[src/rtl/alu_slice_seq.sv]
// Sequential ALU: WIDTH-bit operands processed LSB-first through LANES 4-bit function slices per clock.
// Optional signed-overflow flag is generated when ALU_SLICE_SEQ_OVF_EN is defined; otherwise v is tied low.
module alu_slice_seq #(
    parameter int WIDTH = 16,
    parameter int LANES = 1
) (
    input  logic             clk,
    input  logic             reset,
    input  logic             start,
    input  logic [WIDTH-1:0] a,
    input  logic [WIDTH-1:0] b,
    input  logic [3:0]       s,
    input  logic             m,
    input  logic             cin,
    output logic             busy,
    output logic             done,
    output logic [WIDTH-1:0] f,
    output logic             cout,
    output logic             zero,
    output logic             v
);

    localparam int SW = 4 * LANES;
    localparam int N  = WIDTH / SW;
    localparam int KW = (N > 1) ? $clog2(N) : 1;

    generate
        if ((WIDTH % SW) != 0 || N < 1) begin : g_bad_cfg
            $error("alu_slice_seq: WIDTH must be a positive multiple of 4*LANES");
        end
    endgenerate

    typedef enum logic {IDLE, RUN} state_t;

    state_t           state_reg;
    state_t           state_next;
    logic             load;
    logic             step;
    logic             last;

    logic [WIDTH-1:0] a_reg;
    logic [WIDTH-1:0] b_reg;
    logic [3:0]       s_reg;
    logic             m_reg;
    logic             carry_reg;
    logic [KW-1:0]    k_reg;
    logic [WIDTH-1:0] f_reg;
    logic             cout_reg;
    logic             zero_reg;
    logic             done_reg;

    int               base;
    logic [SW-1:0]    a_sl;
    logic [SW-1:0]    b_sl;
    logic [SW-1:0]    p;
    logic [SW-1:0]    g;
    logic [SW-1:0]    h;
    logic [SW-1:0]    f_sl;
    logic [SW:0]      c;
    logic [WIDTH-1:0] f_merged;

    // ---------------- FSM ----------------
    always_ff @(posedge clk) begin
        if (reset) begin
            state_reg <= IDLE;
        end else begin
            state_reg <= state_next;
        end
    end

    always_comb begin
        state_next = state_reg;
        case (state_reg)
            IDLE:    if (start) state_next = RUN;
            RUN:     if (last)  state_next = IDLE;
            default: state_next = IDLE;
        endcase
    end

    always_comb begin
        busy = (state_reg == RUN);
        load = (state_reg == IDLE) && start;
        step = (state_reg == RUN);
        last = step && (k_reg == KW'(N - 1));
    end

    // ---------------- slice datapath ----------------
    always_comb begin
        base = int'(k_reg) * SW;
        a_sl = a_reg[base +: SW];
        b_sl = b_reg[base +: SW];
    end

    generate
        for (genvar gi = 0; gi < SW; gi++) begin : g_bit
            assign p[gi] = a_sl[gi] | (b_sl[gi] & s_reg[0]) | (~b_sl[gi] & s_reg[1]);
            assign g[gi] = a_sl[gi] & ((b_sl[gi] & s_reg[3]) | (~b_sl[gi] & s_reg[2]));
            assign h[gi] = p[gi] ^ g[gi];
        end
    endgenerate

    // Carry ripples through every lane in this step even in logic mode, so cout is defined for m=1 too.
    always_comb begin
        c    = '0;
        f_sl = '0;
        c[0] = carry_reg;
        for (int i = 0; i < SW; i++) begin
            c[i+1]  = p[i] & (c[i] | g[i]);
            f_sl[i] = h[i] ^ (c[i] | m_reg);
        end
    end

    always_comb begin
        f_merged              = f_reg;
        f_merged[base +: SW]  = f_sl;
    end

    always_ff @(posedge clk) begin
        if (reset) begin
            a_reg     <= '0;
            b_reg     <= '0;
            s_reg     <= '0;
            m_reg     <= 1'b0;
            carry_reg <= 1'b0;
            k_reg     <= '0;
            f_reg     <= '0;
            cout_reg  <= 1'b0;
            zero_reg  <= 1'b1;
            done_reg  <= 1'b0;
        end else begin
            done_reg <= 1'b0;
            if (load) begin
                a_reg     <= a;
                b_reg     <= b;
                s_reg     <= s;
                m_reg     <= m;
                carry_reg <= cin;
                k_reg     <= '0;
            end
            if (step) begin
                f_reg     <= f_merged;
                carry_reg <= c[SW];
                k_reg     <= k_reg + KW'(1);
                if (last) begin
                    cout_reg <= c[SW];
                    zero_reg <= (f_merged == '0);
                    done_reg <= 1'b1;
                end
            end
        end
    end

`ifdef ALU_SLICE_SEQ_OVF_EN
    logic v_reg;

    // c[SW-1] is the carry into the operand MSB during the final step.
    always_ff @(posedge clk) begin
        if (reset) begin
            v_reg <= 1'b0;
        end else if (last) begin
            v_reg <= m_reg ? 1'b0 : (c[SW-1] ^ c[SW]);
        end
    end

    assign v = v_reg;
`else
    assign v = 1'b0;
`endif

    assign done = done_reg;
    assign f    = f_reg;
    assign cout = cout_reg;
    assign zero = zero_reg;

endmodule

[config.mk]
export PLATFORM = asap7
export DESIGN_NAME = alu_slice_seq
export DESIGN_NICKNAME = d
export VERILOG_FILES = /design/src/rtl/alu_slice_seq.sv
export SDC_FILE = /design/constraint.sdc
export NUM_CORES = 1
export LEC_CHECK = 0
export BUFFER_PORTS_ARGS = -buffer_cell BUFx2_ASAP7_75t_R
export CAP_MARGIN = 20
export CORE_ASPECT_RATIO = 1.75
export CORE_UTILIZATION = 41
export CORNER = WC
export CTS_CLUSTER_SIZE = 24
export DETAILED_ROUTE_END_ITERATION = 16
export GPL_TIMING_DRIVEN = 0
export PLACE_DENSITY = 0.67
export SKIP_LAST_GASP = 1
export SLEW_MARGIN = 20
export SYNTH_ARGS = -nofsm -noshare
export SYNTH_HDL_FRONTEND = slang
export SYNTH_SLANG_ARGS = --single-unit
[constraint.sdc]
# times in ps, capacitances in fF
create_clock -name clk -period 1485 [get_ports clk]
set_input_delay 148.5 -clock clk [delete_from_list [all_inputs] [get_ports clk]]
set_output_delay 148.5 -clock clk [all_outputs]
set_load 5 [all_outputs]
==> results.json, run 1 <==
{
  "rows": 54,
  "track_usage": 0.0765,
  "place_congestion": 0.561,
  "cts-resized-gates": 0,
  "r2r_start": "k_reg[0]",
  "leakage_nw": 768,
  "ys_types": 30,
  "core_area_sq_um": 124,
  "setup_violations": 0,
  "min_from": "reset",
  "port_buffers": 60,
  "drt_first_iter_violations": 80,
  "busiest_layer": "M3",
  "drc": 0,
  "ys_ff_latch": 60,
  "path_clk_slew_ps": 32,
  "clock_power_share": 0.332,
  "vias": 3749,
  "clock-sinks": 60,
  "use_m4": 0.0235,
  "reg2reg_slack_ps": 855,
  "drtAntennaViolNets": 0,
  "cts.path.max_buffers": 2,
  "cp_max_fo": 10,
  "diodes": 0,
  "cpPeakStageDelay_ps": 119,
  "grt_util_m2": 0.131,
  "endpoint_kind": "register",
  "cts_tree": "built",
  "clk_latency_ps": 89,
  "post-cts-setup-buffers": 0,
  "synth_nets": 475,
  "finalCritPeriodShare": 0.424,
  "reg2reg_depth": 10,
  "pwr-share-seq": 0.387,
  "crit_slowest_cell": "DFFHQNx1",
  "powerDensity_nw_per_um2": 1810,
  "postSynth.topFlopCell": "DFFHQNx1",
  "arrival_ps": 701,
  "grt_overflow": 0,
  "drive_gt1_frac": 0.516,
  "min_to": "done",
  "fmax_mhz": 1590,
  "initial_core_util": 0.420,
  "hold_violations": 0,
  "top_level_ports": 62,
  "cts-buffers-inserted": 9,
  "cts-root-buf": "BUFx4",
  "grt_pass1_vias": 3777,
  "fin_crit_ps": 630,
  "ir_worst_vdd_mv": 0.442,
  "grt_setup_unrepaired": "no",
  "dp_hpwl_microns": 866,
  "cpMostUsedCell": "OA211x2",
  "p_int_mw": 0.0796,
  "switchingPower_mw": 0.0312,
  "whs_path_depth": 2,
  "grt_max_degree": 11,
  "final_nets": 546,
  "yosysWarnings": 1,
  "slew_headroom": 0.667,
  "skew_ps": 5.47,
  "dieArea_sq_um": 177,
  "drv_cap": 0,
  "die_w_microns": 10.5,
  "critPathKind": "register to register",
  "die_y_microns": 16.9,
  "cts_hold_buf": 0,
  "syn_to_final_growth_pct": 18.9,
  "drv_slew": 0,
  "grt_pass1_wl_mm": 1.70,
  "drt_wl_total_mm": 1.07,
  "tns_ps": 0,
  "switching_share": 0.280,
  "use_m3": 0.181,
  "status": "finished, final reports clean",
  "p_comb_frac": 0.280,
  "final_area_sq_um": 61.8,
  "via_per_inst": 6.07,
  "drtPass1Iterations": 4,
  "start_kind": "register",
  "ys_seq_area_frac": 0.337,
  "synthArstFlopShare": 0,
  "worst_slew_pin_slew_ps": 107,
  "r2r-end": "zero",
  "netlist_area_sq_um": 51.9,
  "netlist_instances": 434,
  "placed_area_sq_um": 59.5,
  "crit_chain": "BUFx6f, NAND2x1, OA211x2, OA211x2, AO33x2, OR3x1, OR4x1, AOI221x1, OA31x2, AO31x2",
  "routedWlPerCell_microns": 1.72,
  "avgSynthCellArea_sq_um": 0.120,
  "hold_class": "primary input to register",
  "worstPathRequired_ps": 1556,
  "h-tree-depth": 3
}
## worst max-delay path, delay by kind of cell (launching register included)
family                 cells  cell delay [ps]
AO/OA/AOI/OAI              6              291
flip-flops                 1              119
buffers and inverters      1               51
AND/OR/NAND/NOR            3              148
## layer usage
layer	part of all wire	routed length (microns)	up-vias
M5	0.050	53	0
M7	0	0	-
M1	-	-	1563
M6	0	0	0
M4	0.052	55	46
M2	0.34	360	1995
M3	0.56	596	145
## power groups by stage
stage               logic (mW)  clock network, mW  registers [mW]
floorplan               0.0262                  0          0.0442
global placement        0.0309                  0          0.0446
detailed placement      0.0312                  0          0.0446
CTS                     0.0313             0.0376          0.0433
global route            0.0328             0.0389          0.0434
finish                  0.0313             0.0371          0.0432
## cell type report
cell class                      count  area (sq um)
Buffer                             87          6.42
Tap cell                          108          3.15
Inverter                           42          1.84
Multi-Input combinational cell    244          26.2
Timing Repair Buffer               60          4.37
Fill cell                         719          61.8
Clock buffer                       16          2.32
Sequential cell                    60          17.5
Tie cell                            1        0.0437
## how the worst max path moves through the flow
| stage | start | endpoint | slack [ps] | cells past startpoint |
|---|---|---|---|---|
| after floorplan | k_reg[0] | zero | 903 | 10 |
| after global placement | k_reg[0] | zero | 858 | 10 |
| after detailed placement | k_reg[0] | zero | 859 | 10 |
| after CTS | k_reg[0] | zero | 857 | 10 |
| after global routing | k_reg[0] | zero | 844 | 10 |
| final | k_reg[0] | zero | 855 | 10 |
## cell usage after synthesis, drive strengths merged, types with 6 or more instances
| cell type | number | area [sq um] |
|---|---|---|
| OA211 | 73 | 8.51 |
| BUF | 87 | 6.42 |
| NOR2 | 8 | 0.700 |
| OAI21 | 11 | 1.28 |
| AO21 | 11 | 0.962 |
| INV | 42 | 1.84 |
| AND3 | 6 | 0.525 |
| DFFHQN | 60 | 17.5 |
| OA21 | 6 | 0.612 |
| OR3 | 15 | 1.31 |
| NAND2 | 75 | 6.56 |
| AND2 | 6 | 0.525 |
## placed cells by master (no fill, tap or decap)
cell type,n
BUFx2,146
NAND2x1,75
OA211x2,73
DFFHQNx1,60
INVx1,42
OR3x1,15
OAI21x1,11
AO21x1,11
BUFx4,9
NOR2x1,8
OA21x2,6
AND2x2,6
AND3x1,6
NOR3x1,4
OR2x2,4
OR4x1,4
AOI221x1,3
BUFx4f,3
BUFx10,3
AOI21x1,2
AOI211x1,2
AO211x2,2
XOR2x2,2
OA31x2,2
AO31x2,2
BUFx6f,1
NAND3x1,1
AO33x2,1
AO221x1,1
XNOR2x2,1
OA22x2,1
AO32x1,1
TIELOx1,1
BUFx24,1
## per-stage QoR
step	hold WS [ps]	setup slack, ps	utilization	total power, mW	instances
global placement	118	858	0.481	0.0755	602
finish	81.5	855	0.500	0.112	618
global route	77.5	844	0.500	0.115	618
floorplan	126	903	-	0.0704	434
detailed placement	119	859	0.481	0.0758	602
CTS	79.4	857	0.500	0.112	618
## logic make-up after synthesis
group	after synthesis	synth area share
flops	60	0.337
xor+xnor	3	0.00926
compound gates	118	0.279
other cells	1	0.000842
simple gates	123	0.215
buf+inv	129	0.159
(Power assumes the default switching activity.)
==> run 2: changes to the inputs <==
--- a/config.mk
+++ b/config.mk
@@ -5,6 +5,7 @@
 export SDC_FILE = /design/constraint.sdc
 export NUM_CORES = 1
 export LEC_CHECK = 0
+export ABC_AREA = 1
 export BUFFER_PORTS_ARGS = -buffer_cell BUFx2_ASAP7_75t_R
 export CAP_MARGIN = 20
 export CORE_ASPECT_RATIO = 1.75
@@ -13,7 +14,7 @@
 export CTS_CLUSTER_SIZE = 24
 export DETAILED_ROUTE_END_ITERATION = 16
 export GPL_TIMING_DRIVEN = 0
-export PLACE_DENSITY = 0.67
+export PLACE_DENSITY = 0.69
 export SKIP_LAST_GASP = 1
 export SLEW_MARGIN = 20
 export SYNTH_ARGS = -nofsm -noshare
==> constraint.sdc (replaced) <==
# times in ps, capacitances in fF
create_clock -name clk -period 510 [get_ports clk]
set_input_delay 51 -clock clk [delete_from_list [all_inputs] [get_ports clk]]
set_output_delay 51 -clock clk [all_outputs]
set_load 5 [all_outputs]
==> run 2 against run 1 <==
Against the previous run: the run now ends with negative setup slack unresolved; fmax up 11%; synthesized cell count up 3.5%; power rose to 2.9 times the previous value; hold slack worse by 64 ps; via count up 2.9%; combinational power rose to 3.2 times the previous value; clock power rose to 2.6 times the previous value; synthesized area up 4.1%; die area up 3.4%; non-clock buffer count up 12; sequential power rose to 2.9 times the previous value; largest cell class unchanged; highest routed layer unchanged.
==> results.json, run 2 <==
{
  "grt_overflow": 0,
  "fmax_mhz": 1760,
  "syn_to_final_growth_pct": 22.9,
  "status": "complete, but fails checks",
  "tns_ps": -342,
  "h-tree-depth": 3,
  "drt_first_iter_violations": 67,
  "clk_latency_ps": 90,
  "crit_slowest_cell": "DFFHQNx1",
  "drtAntennaViolNets": 0,
  "powerDensity_nw_per_um2": 4820,
  "final_cell_mix": "BUFx2 (147), DFFHQNx1 (60), NAND2x1 (59), INVx1 (49), OA211x2 (45)",
  "top_level_ports": 62,
  "cts_tree": "built",
  "dr_wl_m4_microns": 74,
  "dieArea_sq_um": 184,
  "drv_slew": 0,
  "skew_ps": 5.84,
  "grt_max_degree": 11,
  "leakage_nw": 816,
  "cpPeakStageDelay_ps": 85,
  "layout_commonest_cell": "BUFx2",
  "drv_cap": 0,
  "initial_core_util": 0.421,
  "track_usage": 0.0792,
  "cts.path.max_buffers": 2,
  "setup_violations": 14,
  "netlist_area_sq_um": 54.1,
  "hold_class": "primary input to register",
  "post-route-util": 0.518,
  "drt_wl_total_mm": 1.14,
  "routedWlPerCell_microns": 1.71,
  "path_clk_slew_ps": 34,
  "crit_chain": "BUFx12, NOR2x2, BUFx3, AOI22x1, NAND3x1, NAND3x1, INVx1, OAI21x1, BUFx3, OAI21x1, NAND3x1, NAND2x2, AOI21x1, NOR2x1, NAND2x1, OAI21x1",
  "violations": "negative setup slack",
  "place_congestion": 0.548,
  "ys_types": 33,
  "endpoint_kind": "register",
  "drtPass1Iterations": 4,
  "setup_ws_ps": -57.8,
  "die_y_microns": 17.2,
  "drive_gt1_frac": 0.498,
  "grt_pass1_vias": 3987,
  "yosysWarnings": 1,
  "yosysMostFrequentCell": "BUFx2",
  "synth_common_cells": "BUFx2 (62), DFFHQNx1 (60), NAND2x1 (60), INVx1 (55), OA211x2 (45)",
  "vias": 3858,
  "clock-sinks": 60,
  "final_nets": 590,
  "postSynth.topFlopCell": "DFFHQNx1",
  "synth_nets": 490,
  "cp_max_fo": 6,
  "finalPower_mw": 0.320,
  "nFillCells": 732,
  "finalCritPeriodShare": 1.11,
  "arrival_ps": 637,
  "grt_pass1_wl_mm": 1.82,
  "ys_ff_latch": 60,
  "grt_setup_unrepaired": "yes",
  "cts-buffers-inserted": 9,
  "synth_top_area_share": 0.324,
  "core_area_sq_um": 128,
  "worst_slew_pin_slew_ps": 111,
  "avgSynthCellArea_sq_um": 0.120,
  "wl_m2_microns": 359,
  "cts-root-buf": "BUFx4",
  "wl_m3_microns": 649,
  "synthTopCellsByArea": "DFFHQNx1 (32%), NAND2x1 (9.7%), OA211x2 (9.7%)",
  "via_per_inst": 5.81,
  "start_kind": "register",
  "ys_seq_area_frac": 0.324,
  "drc": 0,
  "slew_headroom": 0.654,
  "worstPathRequired_ps": 579,
  "dp_hpwl_microns": 900,
  "yosysTopAreaCell": "DFFHQNx1",
  "critPathKind": "register to register",
  "die_w_microns": 10.7,
  "top_layer_used": "M5",
  "port_buffers": 60,
  "fin_crit_ps": 568,
  "netlist_instances": 449,
  "synthArstFlopShare": 0,
  "diodes": 0,
  "rows": 55,
  "ir_worst_vdd_mv": 1.45,
  "hold_violations": 0
}
run 2: changes by cell type after synthesis, moves of 5 or more:
cell / before / now
OA211x2: 73 / 45
NAND3x1: 1 / 10
NOR2x1: 8 / 39
OA21x2: 6 / 19
NAND2x1: 75 / 60
OR3x1: 15 / 0
BUFx2: 86 / 62
INVx2: 0 / 5
OAI21x1: 11 / 19
AOI21x1: 2 / 24
INVx1: 42 / 55
AO21x1: 11 / 4
NOR2x2: 0 / 6
run 2: layout make-up:
| type | count | area (sq um) | share of cell area |
|---|---|---|---|
| Multi-Input combinational cell | 256 | 28.1 | 0.423 |
| Sequential cell | 60 | 17.5 | 0.263 |
| Timing Repair Buffer | 96 | 7.42 | 0.112 |
| Buffer | 63 | 5.16 | 0.0777 |
| Tap cell | 110 | 3.21 | 0.0483 |
| Inverter | 62 | 3.05 | 0.0459 |
| Clock buffer | 14 | 1.82 | 0.0274 |
| Clock inverter | 2 | 0.146 | 0.00219 |
| Tie cell | 1 | 0.0437 | 0.000658 |
run 2: routing by layer:
layer / up-vias / GRT usage
M6: 0 / 0
M4: 53 / 0.0236
M3: 149 / 0.182
M7: - / 0
M2: 2043 / 0.139
M1: 1613 / -
M5: 0 / 0.0358
run 2: path summary, 6_finish.rpt:
kind,startpoint,to,slack (ps),cells past startpoint
max,k_reg[1],zero,-58,16
min,cin,carry_reg,17,4
max reg2reg,k_reg[1],zero,-58,16
min reg2reg,f[13],f[13],99,2
run 2: logic make-up after synthesis:
family / Yosys count / synth area share
xor+xnor: 3 / 0.00917
compound gates: 125 / 0.269
flops: 60 / 0.324
other cells: 1 / 0.000809
buf+inv: 132 / 0.160
simple gates: 128 / 0.238
run 2: repair_timing:
item,CTS,global route
endpoints found under the setup margin,18,14
hold endpoints to repair,2,0
hold buffers,3,0
resized for setup,21,1
setup buffers,30,3
pin swaps,47,14
run 2: report_power, final:
group	switching, mW	internal [mW]
Sequential	0.00585	0.119
Clock	0.0411	0.0535
Combinational	0.0538	0.0458
Total	0.101	0.219
run 2: critical path, delay by kind of cell (launching register included):
family,cells,cell delay [ps]
flip-flops,1,85
buffers and inverters,4,151
AND/OR/NAND/NOR,7,198
AO/OA/AOI/OAI,5,110
run 2: through the flow:
step	setup WS (ps)	hold slack, ps	cells	cell area, sq um
after floorplan	-42.9	42.3	449	54.1
after detailed placement	-100	77.0	619	61.7
after global routing	-75.2	14.2	664	66.5
final	-57.8	17.0	664	66.5
after CTS	-52.7	15.4	661	66.2
after global placement	-92.2	76.5	619	61.7
==> run 3: changes to the inputs <==
--- a/config.mk
+++ b/config.mk
@@ -5,16 +5,14 @@
 export SDC_FILE = /design/constraint.sdc
 export NUM_CORES = 1
 export LEC_CHECK = 0
-export ABC_AREA = 1
 export BUFFER_PORTS_ARGS = -buffer_cell BUFx2_ASAP7_75t_R
 export CAP_MARGIN = 20
 export CORE_ASPECT_RATIO = 1.75
 export CORE_UTILIZATION = 41
 export CORNER = WC
-export CTS_CLUSTER_SIZE = 24
 export DETAILED_ROUTE_END_ITERATION = 16
 export GPL_TIMING_DRIVEN = 0
-export PLACE_DENSITY = 0.69
+export PLACE_DENSITY = 0.7
 export SKIP_LAST_GASP = 1
 export SLEW_MARGIN = 20
 export SYNTH_ARGS = -nofsm -noshare
==> run 3 against run 2 <==
Against the previous run: the run still ends with negative setup slack unresolved; core utilization is 1.4 points lower; fmax is 1.9% lower; cell area down 6.3%; critical path depth fell by 6; first-iteration DRC count grew 58%; via count down 1.6%; critical path type unchanged.
==> results.json, run 3 (synthesis gave the netlist of run 1 again) <==
{
  "path_clk_slew_ps": 31,
  "track_usage": 0.0761,
  "start_kind": "register",
  "r2r-end": "zero",
  "cts.path.max_buffers": 2,
  "wl_m2_microns": 353,
  "rows": 54,
  "layout_commonest_cell": "BUFx2",
  "ir_worst_vdd_mv": 1.44,
  "cp_max_fo": 4,
  "violations": "negative setup slack",
  "reg2reg_slack_ps": -69,
  "drt_first_iter_violations": 106,
  "cts-buffers-inserted": 9,
  "syn_to_final_growth_pct": 19.9,
  "multi_input_area_sq_um": 26.2,
  "critPathKind": "register to register",
  "tns_ps": -811,
  "wl_m3_microns": 610,
  "die_y_microns": 16.9,
  "dieArea_sq_um": 177,
  "hold_violations": 0,
  "finalPower_mw": 0.311,
  "port_buffers": 60,
  "drc": 0,
  "status": "complete, but fails checks",
  "drt_wl_total_mm": 1.08,
  "worstPathRequired_ps": 581,
  "seq_area_sq_um": 17.5,
  "drv_slew": 0,
  "place_congestion": 0.556,
  "skew_ps": 5.77,
  "die_w_microns": 10.5,
  "drtPass1Iterations": 4,
  "setup_ws_ps": -69.1,
  "setup_violations": 19,
  "drv_cap": 0,
  "dr_wl_m4_microns": 59,
  "vias": 3795,
  "top_level_ports": 62,
  "h-tree-depth": 3,
  "grt_max_degree": 11,
  "clk_latency_ps": 90,
  "drtAntennaViolNets": 0,
  "fmax_mhz": 1730,
  "nFillCells": 691,
  "diodes": 0,
  "grt_pass1_vias": 3706,
  "initial_core_util": 0.420,
  "hold_class": "primary input to register",
  "final_nets": 555,
  "cts-root-buf": "BUFx4",
  "leakage_nw": 774,
  "endpoint_kind": "register",
  "clock-sinks": 60,
  "final_cell_mix": "BUFx2 (148), NAND2x1 (75), OA211x2 (73), DFFHQNx1 (60), INVx1 (40)",
  "cts_tree": "built",
  "finalCritPeriodShare": 1.14,
  "grt_pass1_wl_mm": 1.68,
  "startpoint": "k_reg[0]",
  "grt_setup_unrepaired": "yes",
  "dp_hpwl_microns": 862,
  "r2r_start": "k_reg[0]",
  "arrival_ps": 650,
  "powerDensity_nw_per_um2": 5000,
  "fin_crit_ps": 579,
  "core_area_sq_um": 124,
  "via_per_inst": 6.05,
  "slew_headroom": 0.700,
  "reg2reg_depth": 10,
  "worst_slew_pin_slew_ps": 96.1,
  "crit_path_end": "zero",
  "routedWlPerCell_microns": 1.71,
  "drive_gt1_frac": 0.532,
  "grt_overflow": 0
}
## run 3: cell count changes in the layout (fill, tap and decap cells not counted), moves of 9 or more
cell | previous run | this run
OA211x2 | 45 | 73
NAND2x1 | 59 | 75
AOI21x1 | 24 | 2
NOR2x1 | 36 | 7
INVx1 | 49 | 40
OR3x1 | 0 | 15
NAND3x1 | 10 | 1
OA21x2 | 19 | 6
## run 3: where the power goes
group          total [mW]  switching (mW)  internal [mW]
Sequential          0.125         0.00619          0.119
Combinational      0.0943          0.0457         0.0480
Clock              0.0915          0.0396         0.0519
## run 3: layer usage
| layer | track usage | share of wire | vias up |
|---|---|---|---|
| M7 | 0 | 0 | - |
| M6 | 0 | 0 | 0 |
| M5 | 0.0349 | 0.047 | 0 |
| M4 | 0.0194 | 0.055 | 46 |
| M3 | 0.182 | 0.57 | 152 |
| M2 | 0.129 | 0.33 | 2016 |
| M1 | - | - | 1581 |
## run 3: what timing repair did
item	in CTS	in global routing
pin swaps	10	12
resized for setup	3	4
endpoints found under the hold margin	2	0
endpoints found under the setup margin	19	19
setup buffers	11	2
hold buffers	1	0
## run 3: worst min-delay path by stage
stage,startpoint,end,depth (start not counted)
final,reset,done,3
after detailed placement,reset,done,2
after global placement,reset,done,2
after CTS,reset,done,3
after floorplan,reset,k_reg[0],1
after global routing,reset,done,3
## run 3: cell type report
type,instances,area share
Buffer,82,0.0974
Tap cell,108,0.0506
Inverter,42,0.0300
Multi-Input combinational cell,244,0.421
Clock buffer,15,0.0295
Timing Repair Buffer,74,0.0882
Tie cell,1,0.000702
Clock inverter,1,0.00164
Sequential cell,60,0.281
## run 3: per-stage QoR
stage          setup WS (ps)   util  cell area, sq um  cells  hold slack [ps]
6_report               -69.1  0.504              62.3    627             8.75
5_1_grt                -87.4  0.504              62.3    627             6.21
4_1_cts                -73.2  0.502              62.0    625             7.68
3_5_place_dp            -111  0.481              59.5    602             85.1
3_3_place_gp            -110  0.481              59.5    602             84.4
2_1_floorplan          -69.9      -              52.0    434             45.9
## run 3: worst max-delay path: stages (launching register included)
cell and delay (ps):
DFFHQNx1 101, BUFx3 42, NAND2x1 12, OA211x2 60, OR3x1 56, AO33x2 72
OR3x1 51, OR4x1 63, AOI221x1 25, OA31x2 46, AO31x2 30
